### config.mk
export PLATFORM = ihp-sg13g2
export DESIGN_NAME = tc_pl_cap_gp_ctl_mc
export DESIGN_NICKNAME = d
export VERILOG_FILES = /design/src/rtl/tc_pl_cap_gp_ctl_mc.sv
export SDC_FILE = /design/constraint.sdc
export NUM_CORES = 1
export LEC_CHECK = 0
export ABC_AREA = 0
export ABC_CLOCK_PERIOD_IN_PS = 1400
export BUFFER_PORTS_ARGS = -buffer_cell sg13g2_buf_4
export CORE_ASPECT_RATIO = 0.6
export CORE_MARGIN = 25
export CORE_UTILIZATION = 37
export DETAILED_ROUTE_END_ITERATION = 6
export GPL_TIMING_DRIVEN = 0
export PLACE_DENSITY = 0.53
export SYNTH_ARGS = -nofsm -noshare
export SYNTH_HDL_FRONTEND = slang
export SYNTH_SLANG_ARGS = --single-unit
### constraint.sdc
create_clock -name clk125 -period 1.4 [get_ports clk125]
set_input_delay 0.14 -clock clk125 [delete_from_list [all_inputs] [get_ports clk125]]
set_output_delay 0.14 -clock clk125 [all_outputs]
set_load 0.005 [all_outputs]
### src/rtl/tc_pl_cap_gp_ctl_mc.sv
// PS GPIO to PL capture-engine bridge: per-channel 1-cycle trigger, busy/timeout tracking, overrun and sticky status flags.
// Trigger latency 1 cycle; define CAP_GP_SYNC_EN to add 2-flop synchronisers on gp_trig/gp_clr (latency 3 cycles).
module tc_pl_cap_gp_ctl_mc #(
    parameter int CH_NUM = 4,
    parameter int TO_W   = 24,
    parameter int TO_CYC = 12500000
) (
    input  logic                clk125,
    input  logic                rst,
    input  logic [CH_NUM-1:0]   cap_cing,
    input  logic [CH_NUM-1:0]   cap_cmpt,
    output logic [CH_NUM-1:0]   cap_trig,
    input  logic [CH_NUM-1:0]   gp_trig,
    input  logic [CH_NUM-1:0]   gp_clr,
    output logic [4*CH_NUM-1:0] gp_stat
);

    typedef enum logic {ST_IDLE, ST_BUSY} state_t;

    localparam bit              TO_EN   = (TO_CYC != 0);
    localparam logic [TO_W-1:0] TO_LAST = TO_W'(TO_CYC - 1);

    logic [CH_NUM-1:0] w_trig_in;
    logic [CH_NUM-1:0] w_clr_in;
    logic [CH_NUM-1:0] w_rise;

    state_t            r_state [CH_NUM];
    logic [TO_W-1:0]   r_cnt   [CH_NUM];
    logic [CH_NUM-1:0] r_trig_d;
    logic [CH_NUM-1:0] r_cap_trig;
    logic [CH_NUM-1:0] r_cmpt_flag;
    logic [CH_NUM-1:0] r_ovr_flag;
    logic [CH_NUM-1:0] r_to_flag;

`ifdef CAP_GP_SYNC_EN
    logic [CH_NUM-1:0] r_trig_s1;
    logic [CH_NUM-1:0] r_trig_s2;
    logic [CH_NUM-1:0] r_clr_s1;
    logic [CH_NUM-1:0] r_clr_s2;

    // Trigger stages reset high so a level held through reset never looks like a rising edge.
    always_ff @(posedge clk125) begin
        if (rst) begin
            r_trig_s1 <= '1;
            r_trig_s2 <= '1;
            r_clr_s1  <= '0;
            r_clr_s2  <= '0;
        end else begin
            r_trig_s1 <= gp_trig;
            r_trig_s2 <= r_trig_s1;
            r_clr_s1  <= gp_clr;
            r_clr_s2  <= r_clr_s1;
        end
    end

    assign w_trig_in = r_trig_s2;
    assign w_clr_in  = r_clr_s2;
`else
    assign w_trig_in = gp_trig;
    assign w_clr_in  = gp_clr;
`endif

    assign w_rise = w_trig_in & ~r_trig_d;

    // Later assignments override earlier ones, so set events beat gp_clr and completion beats timeout.
    always_ff @(posedge clk125) begin
        if (rst) begin
            r_trig_d    <= '1;
            r_cap_trig  <= '0;
            r_cmpt_flag <= '0;
            r_ovr_flag  <= '0;
            r_to_flag   <= '0;
            for (int i = 0; i < CH_NUM; i++) begin
                r_state[i] <= ST_IDLE;
                r_cnt[i]   <= '0;
            end
        end else begin
            r_trig_d <= w_trig_in;
            for (int i = 0; i < CH_NUM; i++) begin
                r_cap_trig[i] <= 1'b0;
                if (w_clr_in[i]) begin
                    r_cmpt_flag[i] <= 1'b0;
                    r_ovr_flag[i]  <= 1'b0;
                    r_to_flag[i]   <= 1'b0;
                end
                case (r_state[i])
                    ST_IDLE: begin
                        if (w_rise[i]) begin
                            r_cap_trig[i]  <= 1'b1;
                            r_cmpt_flag[i] <= 1'b0;
                            r_to_flag[i]   <= 1'b0;
                            r_cnt[i]       <= '0;
                            r_state[i]     <= ST_BUSY;
                        end
                        // Late or unsolicited completions are still reported.
                        if (cap_cmpt[i]) begin
                            r_cmpt_flag[i] <= 1'b1;
                        end
                    end
                    ST_BUSY: begin
                        if (w_rise[i]) begin
                            r_ovr_flag[i] <= 1'b1;
                        end
                        if (cap_cmpt[i]) begin
                            r_cmpt_flag[i] <= 1'b1;
                            r_state[i]     <= ST_IDLE;
                        end else if (TO_EN && (r_cnt[i] == TO_LAST)) begin
                            r_to_flag[i] <= 1'b1;
                            r_state[i]   <= ST_IDLE;
                        end else if (r_cnt[i] != '1) begin
                            r_cnt[i] <= r_cnt[i] + TO_W'(1);
                        end
                    end
                    default: begin
                        r_state[i] <= ST_IDLE;
                    end
                endcase
            end
        end
    end

    assign cap_trig = r_cap_trig;
    assign gp_stat  = {r_to_flag, r_ovr_flag, r_cmpt_flag, cap_cing};

endmodule
==> summary.md, run 1 <==
| Metric | Value |
|---|---|
| Actual transition at the worst max-transition pin | `0.401 ns` |
| Cell Chain, Critical Path | `nand4_1 > buf_2 > buf_8 > nor4_2 > buf_1 > a21o_2 > buf_8 > nor2_2 > buf_8 > buf_16 > a21o_1 > a21o_1` |
| Final max-slew violation count | `0` |
| Number of H-tree levels | `5` |
| Violated checks | `fanout limit, setup timing` |
| WL Metal2 | `approximately 13,000 um` |
| Worst path slowest cell | `sg13g2_dfrbpq_2` |
| Post-synthesis average cell area | `about 16 um2` |
| Pins over their fanout limit | `1` |
| CTS tree | `done` |
| Leakage power | `approximately 1100 nW` |
| Synth Cell Area | `between 10,000 and 15,000 um2` |
| Warnings, synthesis | `1` |
| Width of the chip | `between 200 and 300 um` |
| Top flip-flop cell by instance count after synthesis | `sg13g2_dfrbpq_1` |
| Residual overflow from global routing | `0` |
| Worst clock skew on the final layout | `0.00797 ns` |
| Via count of the first global-routing pass | `6,739` |
| Placed cell areas | `roughly 14,000 um2` |
| Total DRC errors in the routed layout | `0` |
| DP HPWL | `18,700 um` |
| Worst hold endpoint | `r_to_flag[3]` |
| Number of diodes | `0` |
| VDD IR max | `0.0102 V` |
| Layout Cells excl Fill | `1,166` |
| Amount of wire on Metal3 after detailed routing | `13,700 um` |
| Hold depth | `4` |
| Period utilisation layout | `109%` |
| Endpoint type of the worst setup path | `register` |
| CTS Sinks | `120` |
| Most common cell after layout, fill and taps aside | `sg13g2_tiehi` |
| Required time of the critical path | `1.65 ns` |
| Worst rel slew slack | `a little over four fifths` |
| Placeable core area | `33,000 um2` |
| Worst Reg-to-Reg Cells | `12` |
| Status | `finished with violations` |
| Layout-stage area growth over the synthesis result | `42.7%` |
| Crit path DAT | `1.78 ns` |
| Starting Density | `between 30% and 40%` |
| Overall die area | `55,000 um2` |
| Placer Congestion | `0.478` |
| Path category of the worst min-delay check | `in2reg` |
| Total number of placement rows | `37` |
| Delay of the slowest critical-path stage | `0.19 ns` |
| Number of synthesized register bits | `120` |
| Post-DR vias/cell | `~5.7` |
| Setup slack, reg-to-reg | `-0.13 ns` |
| CTS root buf | `sg13g2_buf_8` |
| Initial drt markers | `309` |
| Worst Setup Slack, final | `-0.130 ns` |
| Top library cells by usage in the layout, fill and taps aside | `120 x sg13g2_tiehi, 117 x sg13g2_buf_1, 87 x sg13g2_o21ai_1, 85 x sg13g2_dfrbpq_1, 63 x sg13g2_inv_1` |
| Total Wirelength | `27,500 um` |
| Buffers & Inverters on Critical Path | `6` |
| Sequential Area | `5940 um2` |
| Kind of cell adding the most delay to the critical path | `buffers and inverters` |
| Number of instances in the synthesized netlist | `801` |
| R2R Path End | `r_cnt[2][19]` |
| Routed length per placed instance | `approximately 24 um` |
| Footprint of the multi-input gates | `5920 um2` |
| Count of pins on the block boundary | `38` |
| Post-layout minimum cycle time | `about 1.5 ns` |
| Unrepaired setup endpoints after global routing | `yes` |
| Clock input transition at the sequential cells of the worst setup and hold paths | `0.02 ns` |
| Post-detailed-route count of antenna-violating nets | `0` |
| CTS Buf Count | `49` |
| CP dominant cell by count | `sg13g2_buf_8` |
| Max Buffers Root-to-Sink | `3` |
| Global-route wire length before repair | `42,000 um` |
| Clock latency on the worst-skew pair | `0.37 ns` |
| Number of different library cells in the post-synthesis netlist | `36` |
| Largest net degree at the start of global routing | `17` |
| Sequential fraction of the synthesis area | `47.3%` |
| Final Setup Violations | `55` |
| Drt first pass iters | `4` |
| Final-layout fill cell count | `1,832` |
| WS Path Type | `reg2reg` |
| Die height | `192 um` |
| Tap Cells | `0` |
| Cell area after layout | `17,700 um2` |
| Worst Setup Start Kind | `register` |
| Share of post-route cells with drive strength above 1 | `21.4%` |
| Number of nets at the end of the flow | `1,178` |
| Vias post-DR | `between 6k and 7k` |
| Pwr Density | `555 nW/um2` |
| Final hold violation count | `0` |
| Crit path max fanout | `8` |
| Start of the worst register-to-register path | `r_cnt[2][3]` |
| Maximum capacitance violations | `0` |
| Hold path start | `rst` |
| Metal4 Routed Length | `485 um` |
| Global router's overall resource usage | `6.47%` |
| Port bufs | `33` |
| FMAX | `654 MHz` |
| Number of placed instances, taps included | `975` |
| Antenna violations before repair | `0` |
cell type report:
cell class	count	share of cell area (%)
plain buffers	33	2.73
clock buffers	49	8.48
clock inverters	8	0.246
inverters	56	1.73
multi-input cells	571	33.4
flip-flops and latches	120	33.5
tie cells	120	4.91
repair buffers	209	15.0
flip-flops by register name, summed over array words and instances (netlist names):
| name | count |
|---|---|
| cap_trig | 4 |
| r_cmpt_flag | 4 |
| r_cnt | 96 |
| r_ovr_flag | 4 |
| r_state | 4 |
| r_to_flag | 4 |
| r_trig_d | 4 |
layer usage:
metal | vias up | share of wire [%] | global-route usage [%]
Metal1 | 3526 | - | -
Metal2 | 2984 | 48 | 13.8
Metal3 | 91 | 50 | 12.2
Metal4 | 0 | 1.8 | 0
Metal5 | - | 0 | 0
Yosys cell counts (2+ instances only):
master	count	area, um2
sg13g2_a21o_1	46	584
sg13g2_a21oi_1	37	336
sg13g2_a21oi_2	2	29.0
sg13g2_a22oi_1	8	86.8
sg13g2_and2_1	14	127
sg13g2_and3_1	8	102
sg13g2_and4_1	13	189
sg13g2_buf_1	16	116
sg13g2_buf_2	24	218
sg13g2_buf_4	13	189
sg13g2_dfrbpq_1	120	5880
sg13g2_inv_1	55	299
sg13g2_mux2_1	11	200
sg13g2_mux2_2	2	39.9
sg13g2_nand2_1	62	450
sg13g2_nand2b_1	14	127
sg13g2_nand3_1	54	490
sg13g2_nand3b_1	8	102
sg13g2_nand4_1	33	359
sg13g2_nor2_1	51	370
sg13g2_nor2_2	2	21.8
sg13g2_nor2b_1	7	63.5
sg13g2_nor3_1	43	390
sg13g2_nor3_2	3	49.0
sg13g2_nor4_1	18	196
sg13g2_nor4_2	4	87.1
sg13g2_o21ai_1	87	789
sg13g2_or2_1	21	191
sg13g2_or3_1	3	38.1
sg13g2_or4_1	6	87.1
sg13g2_xnor2_1	4	58.1
sg13g2_xor2_1	8	116
kinds of logic after synthesis:
logic type	count (synthesis)	synth area share, %
AND/OR/NAND/NOR	366	27.9
AO/OA/AOI/OAI	180	14.7
flip-flops	120	47.3
buffers and inverters	109	6.68
multiplexers	13	1.93
XOR/XNOR	12	1.40
other	1	0.0584
how the worst max path moves through the flow:
stage,startpoint,endpoint,slack [ns],cells past startpoint
final,r_cnt[2][3],r_cnt[2][19],-0.13,12
after global routing,r_cnt[2][3],r_cnt[2][10],-0.23,11
after CTS,r_cnt[2][14],r_cnt[2][10],-0.11,10
after detailed placement,rst,r_cnt[2][23],-0.74,12
after global placement,r_cnt[3][9],r_cnt[3][13],-0.26,7
after floorplan,r_cnt[2][5],r_cnt[2][7],0.04,9
per-stage QoR:
| step | worst slack [ns] | hold slack (ns) | total power, W | utilization, % | TNS (ns) |
|---|---|---|---|---|---|
| after floorplan | 0.0417 | 0.245 | 0.00487 | - | 0 |
| after global placement | -0.258 | 0.281 | 0.00496 | 41.8 | -15.62 |
| after detailed placement | -0.740 | 0.282 | 0.00498 | 42.2 | -39.11 |
| after CTS | -0.107 | 0.0510 | 0.00987 | 51.2 | -3.20 |
| after global routing | -0.232 | 0.0737 | 0.0101 | 53.8 | -10.73 |
| final | -0.130 | 0.0901 | 0.00985 | 53.8 | -2.28 |
worst register-to-register path, stage delays in order, from the launching register on:
cell	delay, ns
sg13g2_dfrbpq_2	0.19
sg13g2_nand4_1	0.11
sg13g2_buf_2	0.11
sg13g2_buf_8	0.09
sg13g2_nor4_2	0.16
sg13g2_buf_1	0.12
sg13g2_a21o_2	0.12
sg13g2_buf_8	0.08
sg13g2_nor2_2	0.06
sg13g2_buf_8	0.09
sg13g2_buf_16	0.08
sg13g2_a21o_1	0.10
sg13g2_a21o_1	0.11
power by group:
part           switching (W)  internal, W
sequential         0.0000125      0.00468
clock                0.00137      0.00340
combinational       0.000187     0.000202
total                0.00157      0.00828
repair_timing:
item / in CTS / in global routing
setup buffers: 84 / 61
resized for setup: 124 / 76
endpoints found under the hold margin: 17 / 0
hold buffers: 14 / 0
pin swaps: 55 / 75
setup endpoints to repair: 94 / 97
(Power assumes the default switching activity.)
==> run 2: changes to the inputs <==
ABC_CLOCK_PERIOD_IN_PS = 1900   (was 1400)
CORE_UTILIZATION = 35   (was 37)
PLACE_DENSITY = 0.48   (was 0.53)
clock period = 1.9 ns   (was 1.4 ns; I/O delays follow)
==> summary.md, run 2 (same netlist as run 1, synthesis figures left out) <==
| Metric | Value |
|---|---|
| Maximum capacitance violations | `0 (unchanged)` |
| Clock input transition at the sequential cells of the worst setup and hold paths | `0.02 ns (about the same)` |
| Worst Setup Start Kind | `register` |
| Violated checks | `fanout limit` |
| Crit path max fanout | `8 (unchanged)` |
| Via count of the first global-routing pass | `6,287 (-6.7%)` |
| Worst Setup Slack, final | `0.157 ns (+0.286 ns)` |
| Vias post-DR | `6,017 (-8.8%)` |
| Residual overflow from global routing | `0 (unchanged)` |
| Cell Chain, Critical Path | `nand4_1 > buf_2 > buf_2 > nor4_2 > a21o_1 > buf_4 > buf_4 > nor2_2 > buf_4 > buf_4 > a21o_1 > a21o_1` |
| Post-layout minimum cycle time | `1.74 ns (+0.214 ns)` |
| CTS root buf | `sg13g2_buf_8` |
| Pins over their fanout limit | `1 (unchanged)` |
| Total Wirelength | `24,600 um (-10%)` |
| Clock latency on the worst-skew pair | `0.37 ns (about the same)` |
| Starting Density | `35.7% (-2.0 points)` |
| Required time of the critical path | `2.15 ns (+0.50 ns)` |
| Count of pins on the block boundary | `38 (unchanged)` |
| FMAX | `574 MHz (-12%)` |
| Period utilisation layout | `91.7% (-18 points)` |
| Top library cells by usage in the layout, fill and taps aside | `120 x sg13g2_tiehi, 117 x sg13g2_dfrbpq_1, 87 x sg13g2_o21ai_1, 63 x sg13g2_inv_1, 61 x sg13g2_nand2_1` |
| Final max-slew violation count | `0 (unchanged)` |
| Pwr Density | `456 nW/um2 (-18%)` |
| Unrepaired setup endpoints after global routing | `no` |
| Global-route wire length before repair | `38,800 um (-7.6%)` |
| Number of nets at the end of the flow | `1,059 (-10%)` |
| Crit path DAT | `1.99 ns (+0.21 ns)` |
| Die height | `196 um (+2.1%)` |
| Number of H-tree levels | `5 (unchanged)` |
| Register containing the most flip-flops in the final layout | `r_cnt` |
| Antenna violations before repair | `0 (unchanged)` |
| Port bufs | `33 (unchanged)` |
| Layout-stage area growth over the synthesis result | `26.5%` |
| Number of placed instances, taps included | `975 (unchanged)` |
| Post-Place Worst Slack | `-0.244 ns (+0.496 ns)` |
| Routed length per placed instance | `23.5 um (about the same)` |
| Initial drt markers | `180 (-42%)` |
| Core utilization of the finished layout | `45.1% (-8.7 points)` |
| Worst path slowest cell | `sg13g2_dfrbpq_1` |
| Final-layout fill cell count | `2,133 (+16%)` |
| Worst rel slew slack | `81.8% (-2.2 points)` |
| Tap Cells | `0 (unchanged)` |
| Share of post-route cells with drive strength above 1 | `14.3% (-7.1 points)` |
| Post-detailed-route count of antenna-violating nets | `0 (unchanged)` |
| VDD IR max | `0.00607 V (-40%)` |
| Global router's overall resource usage | `5.76% (-0.71 points)` |
| Number of diodes | `0 (unchanged)` |
| Largest net degree at the start of global routing | `17 (unchanged)` |
| Path category of the worst min-delay check | `in2reg` |
| Actual transition at the worst max-transition pin | `0.456 ns (+0.0543 ns)` |
| Post-DR vias/cell | `5.75 (+1.5%)` |
| Sequential Area | `5880 um2 (-0.98%)` |
| Max Buffers Root-to-Sink | `3 (unchanged)` |
| Leakage power | `1270 nW (+18%)` |
| CP dominant cell by count | `sg13g2_buf_4` |
| Final hold violation count | `0 (unchanged)` |
| DP HPWL | `18,700 um (+0.17%)` |
| Footprint of the multi-input gates | `5720 um2 (-3.4%)` |
| Total number of placement rows | `38 (+2.7%)` |
| Final Setup Violations | `0 (-100%)` |
| Placeable core area | `34,800 um2 (+5.6%)` |
| CTS tree | `done` |
| Most common cell after layout, fill and taps aside | `sg13g2_tiehi` |
| CTS Buf Count | `49 (unchanged)` |
| Drt first pass iters | `4 (unchanged)` |
| Max FFs per register | `96 (unchanged)` |
| Endpoint type of the worst setup path | `register` |
| WS Path Type | `reg2reg` |
| Worst clock skew on the final layout | `0.00572 ns (-0.00226 ns)` |
| Total DRC errors in the routed layout | `0 (unchanged)` |
| Width of the chip | `293 um (+2.3%)` |
| Status | `finished with violations` |
| Buffers & Inverters on Critical Path | `6 (unchanged)` |
| Overall die area | `57,400 um2 (+4.5%)` |
| CTS Sinks | `120 (unchanged)` |
| Delay of the slowest critical-path stage | `0.20 ns (about the same)` |
| Layout Cells excl Fill | `1,047 (-10%)` |
| Placer Congestion | `0.473 (-1.2%)` |
| Kind of cell adding the most delay to the critical path | `buffers and inverters` |
-- run 2: what timing repair did --
action | in CTS | in global routing
pin swaps | 2 | 8
endpoints found under the hold margin | 6 | 0
hold buffers | 5 | 0
setup endpoints to repair | 28 | 40
gates resized for setup | 8 | 13
setup buffers | 2 | 8
-- run 2: path summary, 6_finish.rpt --
kind | from | endpoint | slack, ns | cells past startpoint
hold / removal | cap_cmpt[2] | r_cmpt_flag[2] | 0.03 | 3
hold reg to reg | r_state[1] | cap_trig[1] | 0.29 | 1
setup reg to reg | r_cnt[2][3] | r_cnt[2][7] | 0.16 | 12
setup / recovery | r_cnt[2][3] | r_cnt[2][7] | 0.16 | 12
-- run 2: area by class of cell --
class	count	area share (%)
Sequential cell	120	37.5
Clock inverter	8	0.277
Clock buffer	49	9.58
Inverter	56	1.95
Buffer	53	3.42
Timing Repair Buffer	70	5.33
Multi-Input combinational cell	571	36.4
Tie cell	120	5.55
-- run 2: worst register-to-register path, delay by kind of cell (launching register included) --
kind | cells | stage delay, ns
AND/OR/NAND/NOR | 3 | 0.41
flip-flops | 1 | 0.20
buffers and inverters | 6 | 0.65
AO/OA/AOI/OAI | 3 | 0.38
-- run 2: per-layer routing --
layer,wire (um),vias up,part of all wire (%),global-route usage (%)
Metal5,0,-,0,0
Metal4,203,0,0.82,0
Metal3,13100,53,53,11.5
Metal2,11300,2689,46,11.5
Metal1,-,3275,-,-
-- run 2: through the flow --
| stage | TNS [ns] | hold slack, ns | area, um2 | power (W) |
|---|---|---|---|---|
| floorplan | 0 | 0.255 | 13300 | 0.00359 |
| global placement | 0 | 0.286 | 13800 | 0.00366 |
| detailed placement | -3.76 | 0.289 | 13900 | 0.00367 |
| CTS | 0 | 0.00337 | 15600 | 0.00721 |
| global route | 0 | 0.00625 | 15700 | 0.00739 |
| finish | 0 | 0.0332 | 15700 | 0.00717 |
-- run 2: where the power goes --
group          internal [W]  switching [W]
sequential          0.00344     0.00000852
combinational     0.0000844       0.000120
clock               0.00250        0.00101
total               0.00603        0.00113
==> run 3: changes to the inputs <==
GPL_TIMING_DRIVEN = default   (was 0)
==> summary.md, run 3 (same netlist as run 1, synthesis figures left out) <==
| Metric | Value |
|---|---|
| Status | `finished with violations` |
| Violated checks | `fanout limit` |
| Number of H-tree levels | `5 (unchanged)` |
| Clock input transition at the sequential cells of the worst setup and hold paths | `0.03 ns (about the same)` |
| Placer Congestion | `0.465 (-1.6%)` |
| Share of post-route cells with drive strength above 1 | `9.75% (-4.6 points)` |
| Initial drt markers | `184 (+2.2%)` |
| Residual overflow from global routing | `0 (unchanged)` |
| VDD IR max | `0.00799 V (+32%)` |
| Leakage power | `1300 nW (+2.5%)` |
| Tap Cells | `0 (unchanged)` |
| Sequential Area | `5880 um2 (about the same)` |
| WS Path Type | `reg2reg` |
| Starting Density | `35.7% (unchanged)` |
| Max Buffers Root-to-Sink | `3 (unchanged)` |
| Crit path max fanout | `8 (unchanged)` |
| Endpoint type of the worst setup path | `register` |
| Core utilization of the finished layout | `43.4% (-1.7 points)` |
| Number of buffers inserted to repair setup after CTS | `0 (-2)` |
| Crit path DAT | `1.98 ns (about the same)` |
| Pwr Density | `472 nW/um2 (+3.5%)` |
| FMAX | `576 MHz (+0.47%)` |
| Period utilisation layout | `91.3% (-0.43 points)` |
| Worst Setup Slack, final | `0.165 ns (+0.00813 ns)` |
| Worst Hold Slack | `0.0291 ns (-0.00404 ns)` |
| Post-DR vias/cell | `5.92 (+3.1%)` |
| Setup TNS | `0 ns (unchanged)` |
| Number of diodes | `0 (unchanged)` |
| Routed length per placed instance | `23.8 um (+1.0%)` |
| Vias post-DR | `5,893 (-2.1%)` |
| Final Setup Violations | `0 (unchanged)` |
| Port bufs | `29 (-12%)` |
| Post-Place Worst Slack | `0.169 ns (+0.413 ns)` |
| Width of the chip | `293 um (unchanged)` |
| Total DRC errors in the routed layout | `0 (unchanged)` |
| Total Wirelength | `23,700 um (-4.0%)` |
| Max FFs per register | `96 (unchanged)` |
| CTS Sinks | `120 (unchanged)` |
| Final max-slew violation count | `0 (unchanged)` |
| Worst clock skew on the final layout | `0.0188 ns (+0.0131 ns)` |
| Post-detailed-route count of antenna-violating nets | `0 (unchanged)` |
| Final hold violation count | `0 (unchanged)` |
| Antenna violations before repair | `0 (unchanged)` |
| CTS root buf | `sg13g2_buf_8` |
| Final-layout fill cell count | `2,153 (+0.94%)` |
| Register containing the most flip-flops in the final layout | `r_cnt` |
| Number of nets at the end of the flow | `1,007 (-4.9%)` |
| Via count of the first global-routing pass | `6,196 (-1.4%)` |
| Placeable core area | `34,800 um2 (unchanged)` |
| Global-route wire length before repair | `38,400 um (-1.2%)` |
| Die height | `196 um (unchanged)` |
| Layout-stage area growth over the synthesis result | `21.6%` |
| Largest net degree at the start of global routing | `17 (unchanged)` |
| Footprint of the multi-input gates | `5700 um2 (-0.32%)` |
| Unrepaired setup endpoints after global routing | `no` |
| Global router's overall resource usage | `5.60% (-0.16 points)` |
| Path category of the worst min-delay check | `in2reg` |
| Pins over their fanout limit | `1 (unchanged)` |
| Count of pins on the block boundary | `38 (unchanged)` |
| Required time of the critical path | `2.15 ns (about the same)` |
| Total number of placement rows | `38 (unchanged)` |
| Post-layout minimum cycle time | `1.74 ns (-0.00813 ns)` |
| Worst Setup Start Kind | `register` |
| Overall die area | `57,400 um2 (unchanged)` |
| DP HPWL | `17,900 um (-4.1%)` |
| CTS tree | `done` |
| Drt first pass iters | `4 (unchanged)` |
| Top library cells by usage in the layout, fill and taps aside | `120 x sg13g2_dfrbpq_1, 120 x sg13g2_tiehi, 87 x sg13g2_o21ai_1, 63 x sg13g2_inv_1, 62 x sg13g2_nand2_1` |
| Maximum capacitance violations | `0 (unchanged)` |
| Worst rel slew slack | `85.1% (+3.2 points)` |
| Clock latency on the worst-skew pair | `0.38 ns (about the same)` |
| CTS Buf Count | `49 (unchanged)` |
| Actual transition at the worst max-transition pin | `0.374 ns (-0.0812 ns)` |
[run 3: cell types whose count changed in the layout (fill, tap and decap cells not counted)]
cell and delta:
sg13g2_nor4_2 -1, sg13g2_nor2_1 +1, sg13g2_dfrbpq_1 +3, sg13g2_dfrbpq_2 -3, sg13g2_nor2_2 -1, sg13g2_buf_4 -22
sg13g2_nor4_1 +1, sg13g2_buf_2 -24, sg13g2_buf_8 -1, sg13g2_nand2_1 +1, sg13g2_nand2_2 -1, sg13g2_dlygate4sd3_1 +2
sg13g2_buf_1 -7
[run 3: through the flow]
step	cell area, um2	instances	power [W]
2_1_floorplan	13300	920	0.00359
3_3_place_gp	13400	931	0.00364
3_5_place_dp	13400	931	0.00365
4_1_cts	15100	993	0.00718
5_1_grt	15100	995	0.00735
6_report	15100	995	0.00713
[run 3: critical path, stage by stage (launching register included)]
cell and delay, ns:
sg13g2_dfrbpq_1 0.23, sg13g2_nand4_1 0.30, sg13g2_buf_1 0.18, sg13g2_nor3_1 0.18, sg13g2_and4_1 0.22, sg13g2_nor2_1 0.12, sg13g2_buf_2 0.15, sg13g2_a21o_1 0.13
sg13g2_a21o_1 0.11
[run 3: repair_timing]
action,4_1_cts,5_1_grt
hold buffers,5,2
gates resized for setup,0,0
hold endpoints to repair,6,2
setup endpoints to repair,0,0
[run 3: where the power goes]
part / switching, W / total (W) / internal (W)
clock: 0.000998 / 0.00350 / 0.00250
combinational: 0.000109 / 0.000177 / 0.0000674
sequential: 0.0000100 / 0.00345 / 0.00344
[run 3: cell type report]
cell class | count | share of cell area, %
flip-flops and latches | 120 | 38.9
multi-input cells | 571 | 37.8
clock buffers | 49 | 9.96
tie cells | 120 | 5.77
repair buffers | 71 | 5.26
inverters | 56 | 2.03
clock inverters | 8 | 0.288
[run 3: path summary, 6_finish.rpt]
| path | end | startpoint | depth (start not counted) | slack [ns] |
|---|---|---|---|---|
| max | r_cnt[2][1] | r_cnt[2][0] | 8 | 0.16 |
| min | r_cmpt_flag[2] | cap_cmpt[2] | 3 | 0.03 |
| max reg2reg | r_cnt[2][1] | r_cnt[2][0] | 8 | 0.16 |
| min reg2reg | r_to_flag[2] | r_to_flag[2] | 2 | 0.29 |
[run 3: routing by layer]
metal	wire [um]	global-route usage, %	part of all wire, %	up-vias
Metal1	-	-	-	3171
Metal2	11500	11.9	48	2648
Metal3	11900	10.5	50	72
Metal4	292	0.0522	1.2	2
Metal5	9	0	0.038	-
